`config.mk`:
```
export PLATFORM = asap7
export DESIGN_NAME = alu_muldiv
export DESIGN_NICKNAME = d
export VERILOG_FILES = /design/src/rtl/alu_muldiv.sv
export SDC_FILE = /design/constraint.sdc
export NUM_CORES = 1
export LEC_CHECK = 0
export ABC_AREA = 1
export BUFFER_PORTS_ARGS = -buffer_cell BUFx2_ASAP7_75t_R
export CAP_MARGIN = 15
export CORE_MARGIN = 3
export CORE_UTILIZATION = 50
export CORNER = TC
export DETAILED_ROUTE_END_ITERATION = 12
export PLACE_DENSITY_LB_ADDON = 0.1
export SYNTH_ARGS = -nofsm -noshare
export SYNTH_HDL_FRONTEND = slang
export SYNTH_SLANG_ARGS = --single-unit
```
`constraint.sdc`:
```
# times in ps, capacitances in fF
create_clock -name clk -period 1400 [get_ports clk]
set_input_delay 70 -clock clk [delete_from_list [all_inputs] [get_ports clk]]
set_output_delay 70 -clock clk [all_outputs]
set_load 2 [all_outputs]
```
`src/rtl/alu_muldiv.sv`:
```
// alu_muldiv: EX-stage ALU with an iterative unsigned multiply/divide unit,
// architectural HI/LO registers and valid/ready handshakes on both sides.
// Single-cycle ops complete at the accept edge. MULTU and DIVU (non-zero
// divisor) take WIDTH further edges, one shift-add or shift-subtract step
// per edge.
module alu_muldiv #(
  parameter int WIDTH = 32
) (
  input  logic             clk,
  input  logic             reset,
  input  logic             in_valid,
  output logic             in_ready,
  input  logic [WIDTH-1:0] data1,
  input  logic [WIDTH-1:0] data2,
  input  logic [3:0]       ctrl,
  output logic             out_valid,
  input  logic             out_ready,
  output logic [WIDTH-1:0] result,
  output logic             zero,
  output logic [WIDTH-1:0] hi,
  output logic [WIDTH-1:0] lo,
  output logic             busy
);

  localparam int CNTW = $clog2(WIDTH) + 1;

  localparam logic [3:0] OP_AND   = 4'b0000;
  localparam logic [3:0] OP_OR    = 4'b0001;
  localparam logic [3:0] OP_ADD   = 4'b0010;
  localparam logic [3:0] OP_SUB   = 4'b0110;
  localparam logic [3:0] OP_SLT   = 4'b0111;
  localparam logic [3:0] OP_MULTU = 4'b1000;
  localparam logic [3:0] OP_DIVU  = 4'b1001;
  localparam logic [3:0] OP_MFHI  = 4'b1010;
  localparam logic [3:0] OP_MFLO  = 4'b1011;
  localparam logic [3:0] OP_XOR   = 4'b1100;
  localparam logic [3:0] OP_NOR   = 4'b1101;

  typedef enum logic [1:0] {IDLE, MUL, DIV} state_t;

  state_t            state_q, state_d;
  logic [CNTW-1:0]   cnt_q;
  // Multiplicand (MUL) or divisor (DIV).
  logic [WIDTH-1:0]  opnd_q;
  // MUL: {acc_hi, acc_lo} is the shifting partial product / multiplier.
  // DIV: acc_hi is the partial remainder, acc_lo shifts dividend out and
  // quotient bits in.
  logic [WIDTH-1:0]  acc_hi_q, acc_lo_q;

  logic              accept;
  logic              last_step;
  logic              start_iter;
  logic              is_div;
  logic              load_res;
  logic              load_hilo;
  logic [WIDTH-1:0]  res_d, hi_d, lo_d;
  logic [WIDTH-1:0]  alu_res;
  logic [WIDTH:0]    mul_sum;
  logic [WIDTH:0]    div_shift, div_diff;
  logic [WIDTH-1:0]  step_hi, step_lo;

  assign in_ready  = (state_q == IDLE) && (!out_valid || out_ready);
  assign accept    = in_valid && in_ready;
  assign busy      = (state_q != IDLE);
  assign last_step = (cnt_q == CNTW'(WIDTH - 1));
  assign is_div    = (ctrl == OP_DIVU);

  // Single-cycle ALU result for the incoming operation.
  always_comb begin
    unique case (ctrl)
      OP_AND:  alu_res = data1 & data2;
      OP_OR:   alu_res = data1 | data2;
      OP_ADD:  alu_res = data1 + data2;
      OP_SUB:  alu_res = data1 - data2;
      OP_SLT:  alu_res = {{(WIDTH-1){1'b0}}, ($signed(data1) < $signed(data2))};
      OP_XOR:  alu_res = data1 ^ data2;
      OP_NOR:  alu_res = ~(data1 | data2);
      OP_MFHI: alu_res = hi;
      OP_MFLO: alu_res = lo;
      default: alu_res = '0;
    endcase
  end

  // One multiply or divide iteration applied to the current accumulators.
  always_comb begin
    mul_sum   = {1'b0, acc_hi_q} + (acc_lo_q[0] ? {1'b0, opnd_q} : '0);
    div_shift = {acc_hi_q, acc_lo_q[WIDTH-1]};
    div_diff  = div_shift - {1'b0, opnd_q};
    step_hi   = acc_hi_q;
    step_lo   = acc_lo_q;
    if (state_q == MUL) begin
      step_hi = mul_sum[WIDTH:1];
      step_lo = {mul_sum[0], acc_lo_q[WIDTH-1:1]};
    end else if (state_q == DIV) begin
      if (!div_diff[WIDTH]) begin
        step_hi = div_diff[WIDTH-1:0];
        step_lo = {acc_lo_q[WIDTH-2:0], 1'b1};
      end else begin
        step_hi = div_shift[WIDTH-1:0];
        step_lo = {acc_lo_q[WIDTH-2:0], 1'b0};
      end
    end
  end

  // Next-state and completion decode.
  always_comb begin
    // NOTE: every signal written here gets a default first so no path can
    // hold its old value, which is what would otherwise infer a latch.
    state_d    = state_q;
    start_iter = 1'b0;
    load_res   = 1'b0;
    load_hilo  = 1'b0;
    res_d      = '0;
    hi_d       = hi;
    lo_d       = lo;
    unique case (state_q)
      IDLE: begin
        if (accept) begin
          if (ctrl == OP_MULTU) begin
            state_d    = MUL;
            start_iter = 1'b1;
          end else if (is_div && (data2 != '0)) begin
            state_d    = DIV;
            start_iter = 1'b1;
          end else if (is_div) begin
            load_res  = 1'b1;
            res_d     = '1;
            load_hilo = 1'b1;
            hi_d      = data1;
            lo_d      = '1;
          end else begin
            load_res = 1'b1;
            res_d    = alu_res;
          end
        end
      end
      MUL, DIV: begin
        if (last_step) begin
          state_d   = IDLE;
          load_res  = 1'b1;
          res_d     = step_lo;
          load_hilo = 1'b1;
          hi_d      = step_hi;
          lo_d      = step_lo;
        end
      end
      default: state_d = IDLE;
    endcase
  end

  // State register.
  always_ff @(posedge clk) begin
    // NOTE: clocked blocks use non-blocking assignments only, so every
    // register samples the pre-edge values regardless of statement order.
    if (reset) state_q <= IDLE;
    else       state_q <= state_d;
  end

  // Datapath, output and HI/LO registers.
  always_ff @(posedge clk) begin
    if (reset) begin
      // NOTE: the iteration registers are cleared along with the outputs so
      // an aborted multiply/divide leaves nothing behind.
      result    <= '0;
      zero      <= 1'b1;
      out_valid <= 1'b0;
      hi        <= '0;
      lo        <= '0;
      opnd_q    <= '0;
      acc_hi_q  <= '0;
      acc_lo_q  <= '0;
      cnt_q     <= '0;
    end else begin
      if (start_iter) begin
        opnd_q   <= is_div ? data2 : data1;
        acc_lo_q <= is_div ? data1 : data2;
        acc_hi_q <= '0;
        cnt_q    <= '0;
      end else if (state_q != IDLE) begin
        acc_hi_q <= step_hi;
        acc_lo_q <= step_lo;
        cnt_q    <= cnt_q + CNTW'(1);
      end

      if (load_res) begin
        result    <= res_d;
        zero      <= (res_d == '0);
        out_valid <= 1'b1;
      end else if (out_ready) begin
        out_valid <= 1'b0;
      end

      if (load_hilo) begin
        hi <= hi_d;
        lo <= lo_d;
      end
    end
  end

endmodule

```
==> impl_metrics.tcl, run 1 <==
set metrics [dict create \
    power_frac_clock_pct 11.1 \
    yosysTopAreaCell "DFFHQNx1" \
    synthCells 3393 \
    maxCapViolations 0 \
    timing.setup.tns_ps 0 \
    cts.sinks 202 \
    cts_resized 0 \
    worst_pin_slew_ps 286 \
    hold_viol 0 \
    die_y_um 32.6 \
    internal_power_mw 0.626 \
    gp_congestion 0.690 \
    cp_data_required_time_ps 1467 \
    postCtsSetupRepairBufs 0 \
    p_sw_share_pct 51.2 \
    fin_ws_ps 684 \
    core_area_um2 694 \
    clk_pin_slew_ps 18 \
    relSlewSlack_pct 10.7 \
    total_power_mw 1.28 \
    synth-seq-cells 202 \
    detail_route.drc_violations 0 \
    final-seq-area_um2 58.9 \
    dp_slack_ps 683 \
    io_buffers 171 \
    synth_area_per_cell_um2 0.104 \
    p_switching_mw 0.657 \
    pin_count 172 \
    path_class "reg -> reg" \
    grt_pass1_wl_um 16600 \
    ys_types 45 \
    routedWlPerCell_um 3.19 \
    drt_iter0_markers 616 \
    cp-end-kind "flip-flop" \
    cts_buffers 14 \
    skew_ps 9.27 \
    num_vias 30300 \
    fillerInstances 3977 \
    placed_cell_area_um2 360 \
    hold_buffers 0 \
    ys_top_cells_by_area "DFFHQNx1 17%, NAND2x1 11%, AOI21x1 8.9%, AO21x1 8.8%, NOR2x1 8.2%" \
    synthesis.area_um2 353 \
    p_leak_nw 333 \
    nets 3498 \
    postRouteAntennaNets 0 \
    peakVddDrop_mv 7.91 \
    slew_violations 0 \
    syn2layout_area_growth_pct 3.31 \
    status "finished clean" \
    drt-vias-per-instance 8.24 \
    clock_latency_ps 85 \
    ys_seq_area_share_pct 16.7 \
    htreeDepth 1 \
    synth_top_area_share_pct 16.7 \
    grt-ovfl-total 0 \
    grt_pass1_vias 26100 \
    fin_area_um2 365 \
    grt_max_degree 91 \
    place_inst 3648 \
    hpwl_um 9500 \
    syn_nets 3470 \
    post-synth-top-count-cell "INVx1" \
    finalSetupViolCount 0 \
    arrival_ps 783 \
    antenna_cells 0 \
    final_cells 3671 \
    crit_path_max_fanout 56 \
    cp-start-kind "flip-flop" \
    post-route-period-util_pct 51.2 \
    period_minus_slack_ps 716 \
    async_reset_ff_share_pct 0 \
    whs_ps 19.1 \
    rsz0062_at_grt "no" \
    initial_utilization_pct 50.9 \
    cts-root-buf "BUFx8" \
    multi_input_area_um2 255 \
    final_util_pct 52.6 \
    ys_warn_count 1 \
    die_w_um 32.6 \
    cts_tree "done" \
    seqPwrFrac_pct 17.5 \
    synth-main-ff-cell "DFFHQNx1" \
    power_frac_comb_pct 71.4 \
    synth_top_cells_by_count "506 x INVx1, 430 x NAND2x1, 355 x AO21x1" \
    p_per_area_nw_per_um2 3520 \
    firstDrtPassIters 4 \
    die-area_um2 1060 \
    drt-total-wl_um 11700 \
    drive_above_1_share_pct 24.4 \
    rows 97 \
    grtUsageTotal_pct 12.6 \
    ctsLongestPathBuffers 3 \
    max_freq_mhz 1400 \
    min_path_type "in -> reg" \
]
==> per-layer routing <==
layer	track usage, %	share of wire (%)	wire length [um]
M2	28.5	34	4000
M3	25.3	47	5510
M4	3.42	14	1600
M5	3.82	5.1	593
M6	0	0.17	20
M7	0	0	0
==> layout make-up <==
type / instances / share of cell area, %
timing repair buffer: 193 / 3.98
clock buffer: 21 / 1.35
multi-input combinational: 2471 / 69.8
tap: 243 / 1.94
inverter: 539 / 6.63
sequential: 202 / 16.1
clock inverter: 2 / 0.124
==> cell usage in the layout, fill, tap and decap left out, drive strengths merged, types with 10 or more instances in the layout <==
master  synthesis  routed
NAND2         457     457
OAI21         238     238
XNOR2          45      45
AO21          355     355
OA21          208     208
OR4            15      15
NAND3          15      15
NOR2          361     361
INV           539     540
AND2          175     175
XOR2           61      61
NOR3           12      12
AND3           69      69
DFFHQN        202     202
OR3            29      29
BUF           181     214
AOI22          10      10
AOI21         269     269
OA211          29      29
AO22           35      35
AO32           24      24
AO221          13      13
==> worst paths after layout <==
check	start	end	slack, ps	depth (start not counted)
worst max register to register	state_q[0]	hi[1]	684	13
worst min-delay path	out_ready	out_valid	19	3
worst max-delay path	state_q[0]	hi[1]	684	13
worst min register to register	cnt_q[1]	cnt_q[1]	67	2
==> critical path: stages, from the launching register on <==
cell,delay (ps)
DFFHQNx1,61
INVx1,17
NOR2x1,111
NOR2x1,53
INVx2,17
AND2x2,50
INVx2,12
BUFx3,64
AND2x4,77
INVx1,22
BUFx3,59
OA21x2,42
OA21x2,21
OA21x2,21
==> sequential cells by signal (all words and copies together), names as in the netlist, 2 cells and up <==
name      cells
acc_hi_q     32
acc_lo_q     32
state_q       2
opnd_q       32
cnt_q         6
hi           32
lo           32
result       32
==> logic make-up (layout without fill, tap and decap cells) <==
logic type               count (synthesis)  count (layout)  synth area share [%]
AO/OA/AOI/OAI                         1201            1201                  36.5
XOR/XNOR                               106             106                  4.85
adder cells (fa/ha/maj)                 13              13                 0.586
buffers and inverters                  720             755                  11.2
flip-flops                             202             202                  16.7
AND/OR/NAND/NOR                       1151            1151                  30.2
==> power by group through the flow <==
stage	registers, mW	logic [mW]	clock network [mW]
2_1_floorplan	0.227	0.838	0
3_3_place_gp	0.230	0.909	0
3_5_place_dp	0.230	0.913	0
4_1_cts	0.225	0.916	0.141
5_1_grt	0.225	0.956	0.146
6_report	0.224	0.917	0.143
Power figures use the tool's default switching activity.
==> inputs of run 2 (changes only) <==
==> constraint.sdc (replaced) <==
# times in ps, capacitances in fF
create_clock -name clk -period 730 [get_ports clk]
set_input_delay 36.5 -clock clk [delete_from_list [all_inputs] [get_ports clk]]
set_output_delay 36.5 -clock clk [all_outputs]
set_load 2 [all_outputs]
==> run 2 against run 1 <==
Against the previous run:
- non-clock buffer count rose by 11
- critical path depth did not move
- sequential share of layout area fell by 0.096 points
- clock power rose by 110%
- sequential cell count did not move
- critical endpoint is now hi[28]
- largest cell class unchanged
==> impl_metrics.tcl, run 2 (synthesis gave the netlist of run 1 again) <==
set metrics [dict create \
    status "finished clean" \
    cp-end-kind "flip-flop" \
    crit_path_max_fanout 39 \
    firstDrtPassIters 4 \
    grt_pass1_wl_um 16800 \
    hp-start "data1[27]" \
    drt-vias-per-instance 8.27 \
    regToRegEndpoint "hi[28]" \
    drive_above_1_share_pct 24.7 \
    worstReg2RegStart "state_q[0]" \
    max_freq_mhz 1740 \
    routedWlPerCell_um 3.26 \
    reg2reg_depth 13 \
    cp_top_family "buffers and inverters" \
    nets 3509 \
    initial_utilization_pct 50.9 \
    mostFrequentLayoutCell "INVx1" \
    arrival_ps 644 \
    pin_count 172 \
    cp_data_required_time_ps 798 \
    ff2ff_setup_slack_ps 154 \
    max_stage_delay_ps 106 \
    post-route-period-util_pct 78.9 \
    die_w_um 32.6 \
    crit_cells 13 \
    rsz0062_at_grt "no" \
    peakVddDrop_mv 6.25 \
    htreeDepth 1 \
    p_leak_nw 337 \
    hpwl_um 9650 \
    period_minus_slack_ps 576 \
    clk_pin_slew_ps 16 \
    p_per_area_nw_per_um2 6780 \
    cp_num_buf_inv 6 \
    cts_buffers 14 \
    timing.setup.tns_ps 0 \
    ctsLongestPathBuffers 3 \
    cts_resized 0 \
    dp_slack_ps 136 \
    core_area_um2 694 \
    drt-total-wl_um 12000 \
    fin_ws_ps 154 \
    worst_pin_slew_ps 279 \
    cts-root-buf "BUFx8" \
    skew_ps 7.87 \
    postCtsSetupRepairBufs 0 \
    cts.sinks 202 \
    placed_cell_area_um2 360 \
    crit_start "state_q[0]" \
    io_buffers 171 \
    slew_violations 0 \
    detail_route.drc_violations 0 \
    finalSetupViolCount 0 \
    min_path_type "in -> reg" \
    cts_tree "done" \
    clock_latency_ps 85 \
    slowest_stage "INVx1" \
    path_class "reg -> reg" \
    gp_congestion 0.651 \
    maxCapViolations 0 \
    die-area_um2 1060 \
    antenna_cells 0 \
    fillerInstances 3992 \
    rows 97 \
    grt-ovfl-total 0 \
    grt_max_degree 115 \
    grt_pass1_vias 26400 \
    layout_common_cells "502 x INVx1, 430 x NAND2x1, 355 x AO21x1" \
    postRouteAntennaNets 0 \
    die_y_um 32.6 \
    hold_viol 0 \
    cp-start-kind "flip-flop" \
    num_vias 30500 \
    grtUsageTotal_pct 12.9 \
    fin_area_um2 367 \
    relSlewSlack_pct 12.8 \
    drt_iter0_markers 488 \
    crit_end "hi[28]" \
    worstPathCellList "INVx1 > NOR2x1 > BUFx3 > NOR2x1 > INVx2 > AND2x2 > INVx2 > AND2x4 > INVx1 > BUFx6f > OA21x2 > OAI21x1 > AOI21x1" \
    syn2layout_area_growth_pct 3.93 \
]
[run 2: cell count changes in the layout (fill, tap and decap cells not counted), sizes merged]
cell	before	now
BUF	214	226
CKINVDC	1	2
INV	540	539
[run 2: stage by stage]
stage          cells  power (mW)  utilization [%]  hold slack (ps)
5_1_grt         3683        2.56             52.9             3.83
2_1_floorplan   3393        2.04                -             56.9
3_3_place_gp    3654        2.17             51.9             66.0
6_report        3683        2.49             52.9             6.38
4_1_cts         3683        2.48             52.9             1.90
3_5_place_dp    3654        2.18             51.9             66.3
[run 2: how the worst min path moves through the flow]
stage	endpoint	slack, ps	cells after the start
6_report	hi[27]	6	4
5_1_grt	acc_lo_q[4]	4	4
4_1_cts	acc_lo_q[25]	2	3
3_5_place_dp	cnt_q[4]	66	2
3_3_place_gp	cnt_q[4]	66	2
2_1_floorplan	out_valid	57	2
[run 2: power breakdown]
group	internal [mW]	total [mW]	switching [mW]
registers	0.394	0.430	0.0361
logic	0.675	1.75	1.08
clock network	0.168	0.303	0.135
[run 2: tightest hold or removal path: stages]
cell,delay [ps]
BUFx2,24
OA21x2,27
OAI21x1,7
AOI21x1,8
[run 2: area by class of cell]
class | instances | area [um^2] | area share [%]
Multi-Input combinational cell | 2471 | 255 | 69.4
Timing Repair Buffer | 204 | 15.6 | 4.26
Clock inverter | 2 | 0.671 | 0.183
Sequential cell | 202 | 58.9 | 16.0
Clock buffer | 22 | 5.77 | 1.57
Tap cell | 243 | 7.09 | 1.93
Inverter | 539 | 24.2 | 6.59
[run 2: layer usage]
| layer | part of all wire (%) | global-route usage (%) | routed length, um | vias up |
|---|---|---|---|---|
| M5 | 5.4 | 4.32 | 653 | 8 |
| M7 | 0 | 0 | 0 | - |
| M4 | 15 | 4.88 | 1810 | 342 |
| M2 | 33 | 27.7 | 3940 | 16600 |
| M1 | - | - | - | 11100 |
| M3 | 46 | 25.6 | 5580 | 2404 |
| M6 | 0.083 | 0 | 10 | 0 |
[run 2: timing repair]
item,CTS,global route
endpoints found under the setup margin,0,0
hold buffers,5,0
endpoints found under the hold margin,16,0
==> inputs of run 3 (changes only) <==
==> constraint.sdc (replaced) <==
# times in ps, capacitances in fF
create_clock -name clk -period 510 [get_ports clk]
set_input_delay 25.5 -clock clk [delete_from_list [all_inputs] [get_ports clk]]
set_output_delay 25.5 -clock clk [all_outputs]
set_load 2 [all_outputs]
==> run 3 against run 2 <==
Against the previous run:
- clock skew is 2.6 ps higher
- largest power group unchanged
- sequential cell count unchanged
- the run now ends with max-slew violations unresolved
- sequential share of layout area is 0.23 points lower
==> impl_metrics.tcl, run 3 (synthesis gave the netlist of run 1 again) <==
set metrics [dict create \
    status "finished, violations left" \
    violations "max-slew violations" \
    peakVddDrop_mv 11.6 \
    whs_path_depth 5 \
    finalSetupViolCount 0 \
    gp_congestion 0.733 \
    drt-vias-per-instance 8.23 \
    pin_count 172 \
    cts_tree "done" \
    dp_slack_ps 6.51 \
    num_vias 30800 \
    whs_ps 1.43 \
    worst_pin_slew_ps 342 \
    io_buffers 171 \
    clk_pin_slew_ps 21 \
    timing.setup.tns_ps 0 \
    p_switching_mw 1.82 \
    max_stage_delay_ps 59 \
    fin_ws_ps 13.6 \
    cp-start-kind "flip-flop" \
    cts_buffers 15 \
    initial_utilization_pct 50.9 \
    ctsLongestPathBuffers 3 \
    grt_pass1_vias 26200 \
    internal_power_mw 1.79 \
    multi_input_area_um2 255 \
    reg2reg_depth 19 \
    power_frac_clock_pct 11.9 \
    crit_path_max_fanout 22 \
    nets 3568 \
    rows 97 \
    relSlewSlack_pct -7.01 \
    die-area_um2 1060 \
    core_area_um2 694 \
    grtUsagem3_pct 25.2 \
    grt_pass1_wl_um 16700 \
    maxCapViolations 0 \
    p_per_area_nw_per_um2 9710 \
    skew_ps 10.4 \
    cp-end-kind "flip-flop" \
    grtUsagem4_pct 4.36 \
    htreeDepth 1 \
    cp_data_required_time_ps 577 \
    postRouteAntennaNets 0 \
    drt-total-wl_um 11900 \
    max_freq_mhz 2010 \
    cts.sinks 202 \
    post-route-period-util_pct 97.3 \
    hpwl_um 9710 \
    hold_viol 0 \
    total_power_mw 3.62 \
    detail_route.drc_violations 0 \
    drt_iter0_markers 607 \
    clock_latency_ps 89 \
    grt-ovfl-total 0 \
    arrival_ps 563 \
    die_w_um 32.6 \
    drive_above_1_share_pct 26.0 \
    slew_violations 13 \
    p_leak_nw 345 \
    mostFrequentLayoutCell "INVx1" \
    slowest_stage "DFFHQNx1" \
    grt_max_degree 87 \
    fillerInstances 4040 \
    layout_common_cells "502 x INVx1, 430 x NAND2x1, 355 x AO21x1" \
    period_minus_slack_ps 496 \
    placed_cell_area_um2 363 \
    grtUsageTotal_pct 12.7 \
    syn2layout_area_growth_pct 5.43 \
    power_frac_comb_pct 71.1 \
    firstDrtPassIters 5 \
    antenna_cells 0 \
    use_m2_pct 28.1 \
    p_sw_share_pct 50.4 \
    fin_area_um2 372 \
    cts-root-buf "BUFx8" \
    routedWlPerCell_um 3.19 \
    seqPwrFrac_pct 17.0 \
    path_class "reg -> reg" \
    worstPathCellList "INVx1 > NOR2x1 > FAx1 > INVx1 > OAI21x1 > AOI21x1 > NOR2x1 > OAI21x1 > INVx2 > NAND2x2 > AOI21x1 > OAI21x1 > NAND2x2 > BUFx6f > AO21x1 > AO21x1 > AND2x2 > AO21x1 > AOI21x1" \
    min_path_type "in -> reg" \
    die_y_um 32.6 \
    final-seq-area_um2 58.9 \
    top_usage_layer "M2" \
]
## run 3: cell count changes in the layout (fill, tap and decap cells not counted), sizes merged
cell / delta
CKINVDC: +1
INV: +4
BUF: +54
## run 3: critical path, delay by kind of cell (launching register included)
family | cells | cell delay [ps]
AO/OA/AOI/OAI | 9 | 190
adder cells (fa/ha/maj) | 1 | 31
buffers and inverters | 4 | 92
flip-flops | 1 | 59
AND/OR/NAND/NOR | 5 | 95
## run 3: through the flow
stage	util [%]	instances
floorplan	-	3393
global placement	52.3	3680
detailed placement	52.3	3680
CTS	53.6	3739
global route	53.6	3742
finish	53.6	3742
## run 3: routing by layer
metal  wire [um]  up-vias
M1             -    11200
M2          4050    16800
M3          5510     2467
M4          1700      335
M5           615       12
M6             8        8
M7            36        -
## run 3: cell type report
| class | instances | share of cell area, % |
|---|---|---|
| flip-flops and latches | 202 | 15.8 |
| clock buffers | 18 | 1.37 |
| well taps | 243 | 1.90 |
| multi-input cells | 2471 | 68.4 |
| inverters | 539 | 6.51 |
| clock inverters | 7 | 0.388 |
| repair buffers | 262 | 5.59 |
## run 3: timing repair
action                                 CTS  global route
setup buffers                            0             3
setup endpoints to repair                0            19
hold buffers                            34             0
endpoints found under the hold margin   51             0
gates resized for setup                  0             3
## run 3: power by group through the flow
stage	sequential [mW]	clock [mW]	combinational (mW)
after CTS	0.615	0.429	2.53
after floorplan	0.622	0	2.30
after detailed placement	0.631	0	2.52
after global routing	0.617	0.444	2.67
after global placement	0.631	0	2.50
final	0.615	0.431	2.57
## run 3: path summary, 6_finish.rpt
path / startpoint / endpoint / slack, ps
worst max-delay path: acc_lo_q[31] / hi[22] / 14
worst min register to register: cnt_q[4] / cnt_q[4] / 68
worst max register to register: acc_lo_q[31] / hi[22] / 14
worst min-delay path: out_ready / out_valid / 1
